`config.mk`:
```
export PLATFORM = asap7
export DESIGN_NAME = halt_sequencer
export DESIGN_NICKNAME = d
export VERILOG_FILES = /design/src/rtl/halt_sequencer.sv
export SDC_FILE = /design/constraint.sdc
export NUM_CORES = 1
export LEC_CHECK = 0
export BUFFER_PORTS_ARGS = -buffer_cell BUFx2_ASAP7_75t_R
export CAP_MARGIN = 20
export CORE_MARGIN = 1.2
export CORE_UTILIZATION = 40
export CORNER = WC
export CTS_CLUSTER_DIAMETER = 5
export DETAILED_ROUTE_END_ITERATION = 16
export PLACE_DENSITY = 0.63
export RECOVER_POWER = 100
export SETUP_SLACK_MARGIN = 2.0
export SLEW_MARGIN = 20
export SYNTH_ARGS = -nofsm -noshare
export SYNTH_HDL_FRONTEND = slang
export SYNTH_SLANG_ARGS = --single-unit
```
`constraint.sdc`:
```
# times in ps, capacitances in fF
create_clock -name clk -period 450 [get_ports clk]
set_input_delay 45 -clock clk [delete_from_list [all_inputs] [get_ports clk]]
set_output_delay 45 -clock clk [all_outputs]
set_load 10 [all_outputs]
```
`src/rtl/halt_sequencer.sv`:
```
// Program counter and three-phase instruction sequencer (FETCH/DECODE/EXEC)
// running under halt_handler's run enable; HALT opcodes raise a halt request.
module halt_sequencer #(
   parameter int          ADDR_W  = 4,
   parameter int          DATA_W  = 8,
   parameter logic [3:0]  HALT_OP = 4'hF,
   parameter logic [3:0]  JMP_OP  = 4'hE,
   parameter int          CNT_W   = 8
) (
   input  logic              clk,
   input  logic              rst,
   input  logic              run_en,
   output logic [ADDR_W-1:0] imem_addr,
   input  logic [DATA_W-1:0] imem_data,
   output logic [DATA_W-1:0] instr,
   output logic              instr_valid,
   output logic [ADDR_W-1:0] pc,
   output logic              halt_req,
   output logic              halted,
   output logic [CNT_W-1:0]  instr_count
);

   typedef enum logic [1:0] {
      ST_FETCH  = 2'd0,
      ST_DECODE = 2'd1,
      ST_EXEC   = 2'd2,
      ST_HALTED = 2'd3
   } state_t;

   state_t              state_q, state_d;
   logic [ADDR_W-1:0]   pc_q, pc_d;
   logic [DATA_W-1:0]   instr_q, instr_d;
   logic                halted_q, halted_d;
   logic [CNT_W-1:0]    cnt_q, cnt_d;
   logic                run_en_d_q;
   logic [3:0]          opcode_s;

   localparam logic [ADDR_W-1:0] PC_ONE  = {{(ADDR_W-1){1'b0}}, 1'b1};
   localparam logic [CNT_W-1:0]  CNT_ONE = {{(CNT_W-1){1'b0}}, 1'b1};

   assign opcode_s = instr_q[DATA_W-1 -: 4];

   // State and datapath registers
   always_ff @(posedge clk or posedge rst) begin
      if (rst) begin
         state_q    <= ST_FETCH;
         pc_q       <= {ADDR_W{1'b0}};
         instr_q    <= {DATA_W{1'b0}};
         halted_q   <= 1'b0;
         cnt_q      <= {CNT_W{1'b0}};
         run_en_d_q <= 1'b0;
      end else begin
         state_q    <= state_d;
         pc_q       <= pc_d;
         instr_q    <= instr_d;
         halted_q   <= halted_d;
         cnt_q      <= cnt_d;
         run_en_d_q <= run_en;
      end
   end

   // Next-state and datapath update; everything outside HALTED is gated by run_en
   always_comb begin
      state_d  = state_q;
      pc_d     = pc_q;
      instr_d  = instr_q;
      halted_d = halted_q;
      cnt_d    = cnt_q;
      case (state_q)
         ST_FETCH: begin
            if (run_en) state_d = ST_DECODE;
            else        state_d = state_q;
         end
         ST_DECODE: begin
            if (run_en) begin
               instr_d = imem_data;
               state_d = ST_EXEC;
            end else begin
               state_d = state_q;
            end
         end
         ST_EXEC: begin
            if (run_en) begin
               cnt_d = cnt_q + CNT_ONE;
               if (opcode_s == HALT_OP) begin
                  pc_d     = pc_q + PC_ONE;
                  halted_d = 1'b1;
                  state_d  = ST_HALTED;
               end else if (opcode_s == JMP_OP) begin
                  pc_d    = instr_q[ADDR_W-1:0];
                  state_d = ST_FETCH;
               end else begin
                  pc_d    = pc_q + PC_ONE;
                  state_d = ST_FETCH;
               end
            end else begin
               state_d = state_q;
            end
         end
         ST_HALTED: begin
            // Resume needs a fresh 0->1 on run_en, not a level left over from the halt
            if (run_en && !run_en_d_q) begin
               halted_d = 1'b0;
               state_d  = ST_FETCH;
            end else begin
               state_d = state_q;
            end
         end
         default: state_d = ST_FETCH;
      endcase
   end

   // Output decode of the EXEC state
   always_comb begin
      instr_valid = 1'b0;
      halt_req    = 1'b0;
      if ((state_q == ST_EXEC) && run_en) begin
         instr_valid = 1'b1;
         halt_req    = (opcode_s == HALT_OP);
      end else begin
         instr_valid = 1'b0;
         halt_req    = 1'b0;
      end
   end

   assign imem_addr   = pc_q;
   assign pc          = pc_q;
   assign instr       = instr_q;
   assign halted      = halted_q;
   assign instr_count = cnt_q;

endmodule

```
==> results of run 1 <==
## area by class of cell
class / count / share of cell area
Sequential cell: 24 / 0.382
Multi-Input combinational cell: 67 / 0.302
Timing Repair Buffer: 51 / 0.157
Tap cell: 48 / 0.0587
Inverter: 26 / 0.0483
Tie cell: 24 / 0.0440
Clock buffer: 3 / 0.00917
## worst max-delay path: cells and delay by family (launching register included)
| family | cells | cell delay, ps |
|---|---|---|
| buffers and inverters | 1 | 61 |
| DFF | 1 | 134 |
| and+or+nand+nor | 2 | 110 |
## worst min path at each step
stage                             from    endpoint  slack, ps  cells past startpoint
after floorplan                 run_en  run_en_d_q         26                      0
after global placement          run_en  run_en_d_q         62                      1
after detailed placement        run_en  run_en_d_q         63                      1
after CTS                       run_en  run_en_d_q        0.4                      2
after global routing      imem_data[7]    instr[7]         18                      3
final                              rst    instr[6]         18                      3
## state kept, by name, indices dropped and copies added (netlist names)
name,flops
state_q,2
instr_count,8
imem_addr,4
halted,1
run_en_d_q,1
instr,8
## cell families after synthesis
family	after synthesis
AO/OA/AOI/OAI	30
AND/OR/NAND/NOR	30
buffers and inverters	33
XOR/XNOR	7
other	1
flip-flops	24
## per-stage QoR
stage          hold WS [ps]  setup WS, ps  instance area, um^2
2_1_floorplan          26.1          46.2                 19.0
3_3_place_gp           62.2          74.8                 22.7
3_5_place_dp           62.9          66.8                 22.7
4_1_cts               0.367          21.0                 23.8
5_1_grt                17.9          11.1                 23.8
6_report               18.3          27.5                 23.8
## timing repair
action	CTS	global route
hold endpoints to repair	18	1
gates cloned	0	0
endpoints found under the setup margin	1	1
setup buffers	1	0
hold buffers	10	1
pin swaps	0	0
gates resized for setup	0	1
## report_power, final
group | internal (mW) | switching, mW
registers | 0.0852 | 0.0248
logic | 0.0700 | 0.153
clock network | 0.00542 | 0.0136
total | 0.161 | 0.191
## metal layers
| layer | vias up | wire [um] | track usage |
|---|---|---|---|
| M7 | - | 0 | 0 |
| M6 | 2 | 0 | 0 |
| M5 | 2 | 21 | 0.0181 |
| M4 | 25 | 31 | 0.0219 |
| M3 | 59 | 158 | 0.108 |
| M2 | 704 | 140 | 0.123 |
| M1 | 510 | - | - |
## placed cells by master (no fill, tap or decap), types with 5 or more instances in the layout
cell type    netlist  final
AO21x1             7      7
BUFx2              6     53
DFFASRHQNx1       24     24
INVx1             25     25
NAND2x1           11     11
OA21x2            11     11
OR3x1              5      5
TIEHIx1            1     24
XNOR2x2            5      5
==> out/results.ini, run 1 <==
[run_status]
status = finished clean

[final_layout]
multiInputGateArea_um2 = 7.19
instances_no_fill = 243
seqCellArea_um2 = 9.10
utilization = 0.554
fillers = 254
diodes = 0
nNetsFinal = 208
drive_gt1_frac = 0.390
synthToLayoutAreaGrowth_pct = 32.4

[route]
vias = 1302
drc_errors = 0
drt_iter0_markers = 29
wl_per_cell_um = 1.45
vias_per_cell = 5.36
antenna_left = 0
firstDrtPassIters = 2
drt-total-wl_um = 352

[yosys]
synth_cells = 125
yosys_warnings = 1
synth_top_cell_area_share = 0.505
synthAdderAreaFrac = 0
yosys-top-cells-count = INVx1, DFFASRHQNx1, NAND2x1, OA21x2, AO21x1
synth.top_cells.by_area = DFFASRHQNx1, OA21x2, INVx1
synth_compound_area_frac = 0.181
synth_simple_gate_area_share = 0.154
synthXorXnorAreaFrac = 0.0640
synth_comb_area_leader = compound AO/OA/AOI/OAI gates
synth_cell_types = 24
yosys.area.top_type = DFFASRHQNx1
synth.avg_cell_area_um2 = 0.144
synth-seq-cells = 24
postSynth.asyncResetShare = 1.00
synth_most_common_cell = INVx1
ys.flop_type = DFFASRHQNx1
syn-cell-area_um2 = 18.0
yosysSeqAreaShare = 0.505

[floorplanning]
fp.dieW_um = 9.11
initial_utilization = 0.418
coreArea_um2 = 43.0
dieArea_um2 = 83.0
ios = 38
die_h_um = 9.11
core.rowCount = 24

[worst_setup_path]
rr_startpoint = instr_count[0]
worstPathRequired_ps = 405
critical_path_arrival_ps = 378
cp_max_fo = 6
cp-end-kind = output pin
crit_chain = OR4x1 > NOR2x1 > BUFx2
reg2regPathDepth = 4
cp-endpoint = halt_req
cpPeakStageDelay_ps = 134
worstSetupStartpoint = instr[4]
r2r_end = instr_count[7]
worst_path_max_delay_cell = DFFASRHQNx1
r2r_slack_ps = 58
timing_worst_setup_path_type = reg2out
critPathLaunchType = flip-flop

[pwr]
powerDensity_nw_per_um2 = 14800
power_leakage_nw = 202
vdd.ir_drop.worst_mv = 2.22
total_power_mw = 0.352

[placed_design]
port-buffer-count = 37
gp_congestion = 0.501
dp.cells = 228
detailed_place_hpwl_um = 282

[sta]
finalMaxSlewViolations = 0
worstMarginPinSlew_ps = 133
relSlewSlack = 0.586
max_freq_ghz = 2.37
setup_viol = 0
finalSetupTns_ps = 0
fin_crit_ps = 423
rsz0062_at_grt = no
fin_worst_skew_ps = 7.34
hold_viol_final = 0
post-route-period-util = 0.939

[clock_network]
ctsLongestPathBuffers = 2
cts_max_level = 1
root_buffer = BUFx2
clk_latency_ps = 71
numClockSinks = 24
clk_pin_slew_worst_paths_ps = 59
cts_buffers = 3
cts_tree = built

[min_path]
holdCritPathClass = in2async

[global_routing]
gr-usage-all-layers = 0.0556
grt_pass1_wl_um = 577
grt_overflow = 0
grt_pass1_vias = 1279
grt_max_degree = 17

[run]
maxCapViolCount = 0

(Power assumes the default switching activity.)
==> run 2: changes to the inputs <==
- CORE_ASPECT_RATIO: unset -> 0.6
==> run 2 against run 1 <==
  * Die area increased by 1.3%
  * Total power decreased by 0.41%
  * Routed wire length decreased by 2.8%
  * Critical path type unchanged
  * Worst setup slack got worse by 2.4 ps
  * Non-clock buffer count unchanged
  * Clock skew decreased by 0.44 ps
  * Register-to-register slack improved by 9 ps
  * Utilization increased by 0.90 points
  * Critical path depth unchanged
==> out/results.ini, run 2 (synthesis results as in run 1) <==
[floorplanning]
die_h_um = 7.60  ; was 9.11 um
initial_utilization = 0.432  ; was 0.418
ios = 38  ; unchanged
core.rowCount = 18  ; was 24
fp.dieW_um = 11.1  ; was 9.11 um
dieArea_um2 = 84.0  ; was 83.0 um^2
coreArea_um2 = 41.7  ; was 43.0 um^2

[worst_setup_path]
rr_startpoint = instr_count[0]  ; unchanged
cp-end-kind = output pin  ; unchanged
cpPeakStageDelay_ps = 134  ; about the same
worstSetupStartpoint = instr[4]  ; unchanged
r2r_end = instr_count[7]  ; unchanged
critical-path-top-delay-family = flip-flops  ; unchanged
worst_path_max_delay_cell = DFFASRHQNx1  ; unchanged
crit_chain = OR4x1 > NOR2x1 > BUFx2  ; unchanged
cp.depth = 3  ; unchanged
cp_max_fo = 6  ; unchanged
worstPathRequired_ps = 405  ; about the same
critical_path_arrival_ps = 380  ; was 378 ps
timing_worst_setup_path_type = reg2out  ; unchanged
r2r_slack_ps = 67  ; was 58 ps
path_buf_inv = 1  ; unchanged
critPathLaunchType = flip-flop  ; unchanged
reg2regPathDepth = 4  ; unchanged

[clock_network]
cts_tree = built  ; unchanged
clk_pin_slew_worst_paths_ps = 57  ; was 59 ps
cts_buffers = 3  ; unchanged
cts_max_level = 1  ; unchanged
root_buffer = BUFx2  ; unchanged
clk_latency_ps = 70  ; was 71 ps
numClockSinks = 24  ; unchanged
ctsLongestPathBuffers = 2  ; unchanged

[final_layout]
synthToLayoutAreaGrowth_pct = 30.4  ; was 32.4%
utilization = 0.563  ; was 0.554
fillers = 256  ; was 254
drive_gt1_frac = 0.390  ; unchanged
final_cell_mix = BUFx2, INVx1, DFFASRHQNx1, TIEHIx1  ; unchanged
seqCellArea_um2 = 9.10  ; unchanged
nNetsFinal = 208  ; unchanged
mostFrequentLayoutCell = BUFx2  ; unchanged
final_cell_area_um2 = 23.5  ; was 23.8 um^2
multiInputGateArea_um2 = 7.19  ; unchanged
diodes = 0  ; unchanged

[placed_design]
gp_congestion = 0.572  ; was 0.501
detailed_place_hpwl_um = 274  ; was 282 um
pre_cts_slack_ps = 63.6  ; was 66.8 ps
postPlaceCellArea_um2 = 22.4  ; was 22.7 um^2
port-buffer-count = 37  ; unchanged

[global_routing]
grt_pass1_wl_um = 576  ; was 577 um
grt_max_degree = 17  ; unchanged
grt_pass1_vias = 1244  ; was 1279
gr-usage-all-layers = 0.0522  ; was 0.0556
grt_overflow = 0  ; unchanged

[sta]
setup_viol = 0  ; unchanged
timing.hold.ws_ps = 22.9  ; was 18.3 ps
fin_worst_skew_ps = 6.90  ; was 7.34 ps
worstMarginPinSlew_ps = 142  ; was 133 ps
fin_crit_ps = 425  ; was 423 ps
finalMaxSlewViolations = 0  ; unchanged
post-route-period-util = 0.944  ; was 0.939
setup_slack_ps = 25.0  ; was 27.5 ps
hold_viol_final = 0  ; unchanged
finalSetupTns_ps = 0  ; unchanged
rsz0062_at_grt = no  ; unchanged
max_freq_ghz = 2.35  ; was 2.37 GHz
relSlewSlack = 0.557  ; was 0.586

[route]
vias = 1296  ; was 1302
drc_errors = 0  ; unchanged
antenna_left = 0  ; unchanged
firstDrtPassIters = 2  ; unchanged
drt_iter0_markers = 43  ; was 29
vias_per_cell = 5.61  ; was 5.36
wl_per_cell_um = 1.48  ; was 1.45 um
drt-total-wl_um = 342  ; was 352 um

[pwr]
clkPwrFrac = 0.054  ; about the same
internal_power_mw = 0.161  ; about the same
powerDensity_nw_per_um2 = 14900  ; was 14800 nW/um^2
comb_power_share = 0.634  ; was 0.633
vdd.ir_drop.worst_mv = 4.46  ; was 2.22 mV
p_seq_frac = 0.312  ; was 0.313
p_switching_mw = 0.190  ; was 0.191 mW
p_sw_frac = 0.541  ; was 0.543
power_leakage_nw = 202  ; unchanged

[run_status]
status = finished clean  ; unchanged

[run]
maxCapViolCount = 0  ; unchanged

[min_path]
holdCritPathClass = in2async  ; unchanged

[run 2: worst register-to-register path, stage by stage (launching register included)]
cell and delay, ps:
DFFASRHQNx1 120, OR3x1 53, OR4x1 81, OR5x1 86
XNOR2x1 21
[run 2: final cells by class]
class | instances | area share
inverter | 26 | 0.0490
timing repair buffer | 51 | 0.159
sequential | 24 | 0.387
clock buffer | 3 | 0.00931
tie | 24 | 0.0447
tap | 36 | 0.0447
multi-input combinational | 67 | 0.306
[run 2: stage by stage]
step,std cells,total power [mW]
2_1_floorplan,148,0.296
3_3_place_gp,216,0.331
3_5_place_dp,216,0.332
4_1_cts,231,0.353
5_1_grt,231,0.364
6_report,231,0.351
[run 2: what timing repair did]
action	4_1_cts	5_1_grt
hold buffers	11	0
cloned	0	0
hold endpoints to repair	19	0
endpoints found under the setup margin	2	1
gates resized for setup	0	1
setup buffers	1	0
[run 2: worst max-delay path by stage]
stage / end
finish: halt_req
global route: instr_valid
CTS: instr_valid
detailed placement: instr_count[2]
global placement: instr_count[2]
floorplan: instr_count[2]
[run 2: per-layer routing]
metal | global-route usage | vias to the layer above | routed length [um]
M7 | 0 | - | 0
M3 | 0.0877 | 76 | 139
M4 | 0.0314 | 20 | 38
M2 | 0.125 | 690 | 148
M1 | - | 510 | -
M5 | 0.0141 | 0 | 16
M6 | 0 | 0 | 0
[run 2: power by group through the flow]
stage / Sequential, mW / Clock (mW) / Combinational, mW
floorplan: 0.108 / 0 / 0.188
global placement: 0.111 / 0 / 0.219
detailed placement: 0.112 / 0 / 0.220
CTS: 0.109 / 0.0197 / 0.224
global route: 0.112 / 0.0210 / 0.231
finish: 0.109 / 0.0188 / 0.222
==> run 3: changes to the inputs <==
- clock period: 450 -> 550 ps (I/O delays scaled with it)
==> run 3 against run 2 <==
  * Sequential share of layout area is 0.27 points higher
  * Sequential power shrank 16%
  * Total power fell by 18%
  * Flip-flop and latch count did not move
  * Non-clock buffer count decreased by 3
  * Register-to-register slack better by 74 ps
  * Largest cell class unchanged
  * Design area shrank 0.68%
  * Routed wire length is 0.88% lower
  * Critical path depth rose by 1
==> out/results.ini, run 3 (synthesis results as in run 1) <==
[worst_setup_path]
r2r_slack_ps = 142  ; was 67 ps
critical_path_arrival_ps = 432  ; was 380 ps
timing_worst_setup_path_type = reg2out  ; unchanged
cp-end-kind = output pin  ; unchanged
cp.depth = 4  ; was 3
critPathLaunchType = flip-flop  ; unchanged
r2r_end = instr_count[2]  ; was instr_count[7]
cp_max_fo = 8  ; was 6
worstPathRequired_ps = 495  ; was 405 ps
worst_path_max_delay_cell = DFFASRHQNx1  ; unchanged
crit_chain = INVx1 > OR3x1 > INVx2 > BUFx2  ; was OR4x1 > NOR2x1 > BUFx2
path_buf_inv = 3  ; was 1
rr_startpoint = state_q[0]  ; was instr_count[0]
critical-path-top-delay-family = buffers and inverters  ; was flip-flops
reg2regPathDepth = 5  ; was 4
cpPeakStageDelay_ps = 122  ; was 134 ps

[final_layout]
utilization = 0.559  ; was 0.563
fillers = 225  ; was 256
mostFrequentLayoutCell = BUFx2  ; unchanged
seqCellArea_um2 = 9.10  ; unchanged
diodes = 0  ; unchanged
synthToLayoutAreaGrowth_pct = 29.6  ; was 30.4%
drive_gt1_frac = 0.383  ; was 0.390
multiInputGateArea_um2 = 7.19  ; unchanged
final_cell_mix = BUFx2, INVx1, DFFASRHQNx1, TIEHIx1  ; unchanged
nNetsFinal = 205  ; was 208

[sta]
finalSetupTns_ps = 0  ; unchanged
relSlewSlack = 0.498  ; was 0.557
finalMaxSlewViolations = 0  ; unchanged
rsz0062_at_grt = no  ; unchanged
setup_viol = 0  ; unchanged
worstMarginPinSlew_ps = 161  ; was 142 ps
hold_viol_final = 0  ; unchanged
fin_worst_skew_ps = 10.5  ; was 6.90 ps
post-route-period-util = 0.886
fin_crit_ps = 487
max_freq_ghz = 2.05

[min_path]
holdCritPathClass = in2reg  ; was in2async
whs_path_depth = 3
hold-path-endpoint = instr[6]
hold_start = imem_data[6]

[pwr]
clkPwrFrac = 0.061  ; was 0.054
powerDensity_nw_per_um2 = 12300  ; was 14900 nW/um^2
power_leakage_nw = 199  ; was 202 nW
total_power_mw = 0.287  ; was 0.351 mW
vdd.ir_drop.worst_mv = 2.98  ; was 4.46 mV
comb_power_share = 0.618  ; was 0.634
internal_power_mw = 0.131  ; was 0.161 mW
p_switching_mw = 0.156  ; was 0.190 mW
p_seq_frac = 0.321  ; was 0.312
p_sw_frac = 0.545  ; was 0.541

[route]
drt-total-wl_um = 339  ; was 342 um
drt-m2-wl_um = 145  ; was 148 um
drc_errors = 0  ; unchanged
firstDrtPassIters = 4  ; was 2
wl_per_cell_um = 1.48  ; about the same
antenna_left = 0  ; unchanged
routed-wl-m3_um = 131  ; was 139 um
drt_iter0_markers = 55  ; was 43
vias = 1298  ; was 1296
dr_wl_m4_um = 36  ; was 38 um
vias_per_cell = 5.67  ; was 5.61

[floorplanning]
fp.dieW_um = 11.1  ; unchanged
die_h_um = 7.60  ; unchanged
coreArea_um2 = 41.7  ; unchanged
dieArea_um2 = 84.0  ; unchanged
ios = 38  ; unchanged
core.rowCount = 18  ; unchanged
initial_utilization = 0.432  ; unchanged

[clock_network]
cts_buffers = 3  ; unchanged
numClockSinks = 24  ; unchanged
root_buffer = BUFx2  ; unchanged
ctsLongestPathBuffers = 2  ; unchanged
clk_latency_ps = 76  ; was 70 ps
cts_max_level = 1  ; unchanged
cts_tree = built  ; unchanged
clk_pin_slew_worst_paths_ps = 68  ; was 57 ps

[run_status]
status = finished clean  ; unchanged

[run]
maxCapViolCount = 0  ; unchanged

[global_routing]
grt_pass1_vias = 1186  ; was 1244
gr-usage-all-layers = 0.0516  ; was 0.0522
grt_pass1_wl_um = 563  ; was 576 um
grt_overflow = 0  ; unchanged
grt_max_degree = 25  ; was 17

[placed_design]
gp_congestion = 0.567  ; was 0.572
port-buffer-count = 37  ; unchanged
detailed_place_hpwl_um = 269  ; was 274 um

-- run 3: changes by cell type in the layout (fill, tap and decap cells not counted) --
cell   change
INVx3      +1
BUFx3      -1
BUFx2      -2
-- run 3: worst max path at each step --
stage	to	slack [ps]	from
after floorplan	instr_count[2]	146	state_q[0]
after global placement	instr_valid	171	state_q[0]
after detailed placement	instr_count[2]	163	state_q[0]
after CTS	instr_valid	66	state_q[0]
after global routing	instr_valid	42	state_q[0]
final	instr_valid	63	state_q[0]
-- run 3: tightest hold or removal path: stages --
cell and delay, ps:
BUFx2 23, BUFx2 26, OA21x2 34
-- run 3: area by class of cell --
class	instances	share of cell area
clock buffers	3	0.00938
clock inverters	1	0.00313
inverters	26	0.0494
multi-input cells	67	0.308
flip-flops and latches	24	0.390
well taps	36	0.0450
tie cells	24	0.0450
repair buffers	48	0.150
-- run 3: what timing repair did --
item                                    4_1_cts  5_1_grt
hold buffers                                  7        3
gates resized for setup                       0        0
endpoints found under the setup margin        0        0
setup buffers                                 0        0
hold endpoints to repair                      7        3
-- run 3: power groups by stage --
stage	combinational (mW)	sequential, mW	clock [mW]
2_1_floorplan	0.154	0.0884	0
3_3_place_gp	0.177	0.0925	0
3_5_place_dp	0.177	0.0935	0
4_1_cts	0.179	0.0921	0.0177
5_1_grt	0.185	0.0944	0.0194
6_report	0.178	0.0921	0.0176
-- run 3: per-layer routing --
| metal | share of wire | global-route usage | vias up |
|---|---|---|---|
| M7 | 0 | 0 | - |
| M6 | 0 | 0 | 0 |
| M5 | 0.071 | 0.0232 | 0 |
| M4 | 0.11 | 0.0285 | 22 |
| M3 | 0.39 | 0.0810 | 79 |
| M2 | 0.43 | 0.124 | 690 |
| M1 | - | - | 507 |
-- run 3: per-stage QoR --
step | std cells | cell area, um^2 | setup WS (ps) | hold WS, ps
after floorplan | 148 | 19.0 | 146 | 36.1
after global placement | 215 | 22.3 | 171 | 72.4
after detailed placement | 215 | 22.3 | 163 | 73.0
after CTS | 226 | 23.1 | 65.6 | 2.27
after global routing | 229 | 23.3 | 42.3 | 18.8
final | 229 | 23.3 | 62.6 | 25.2
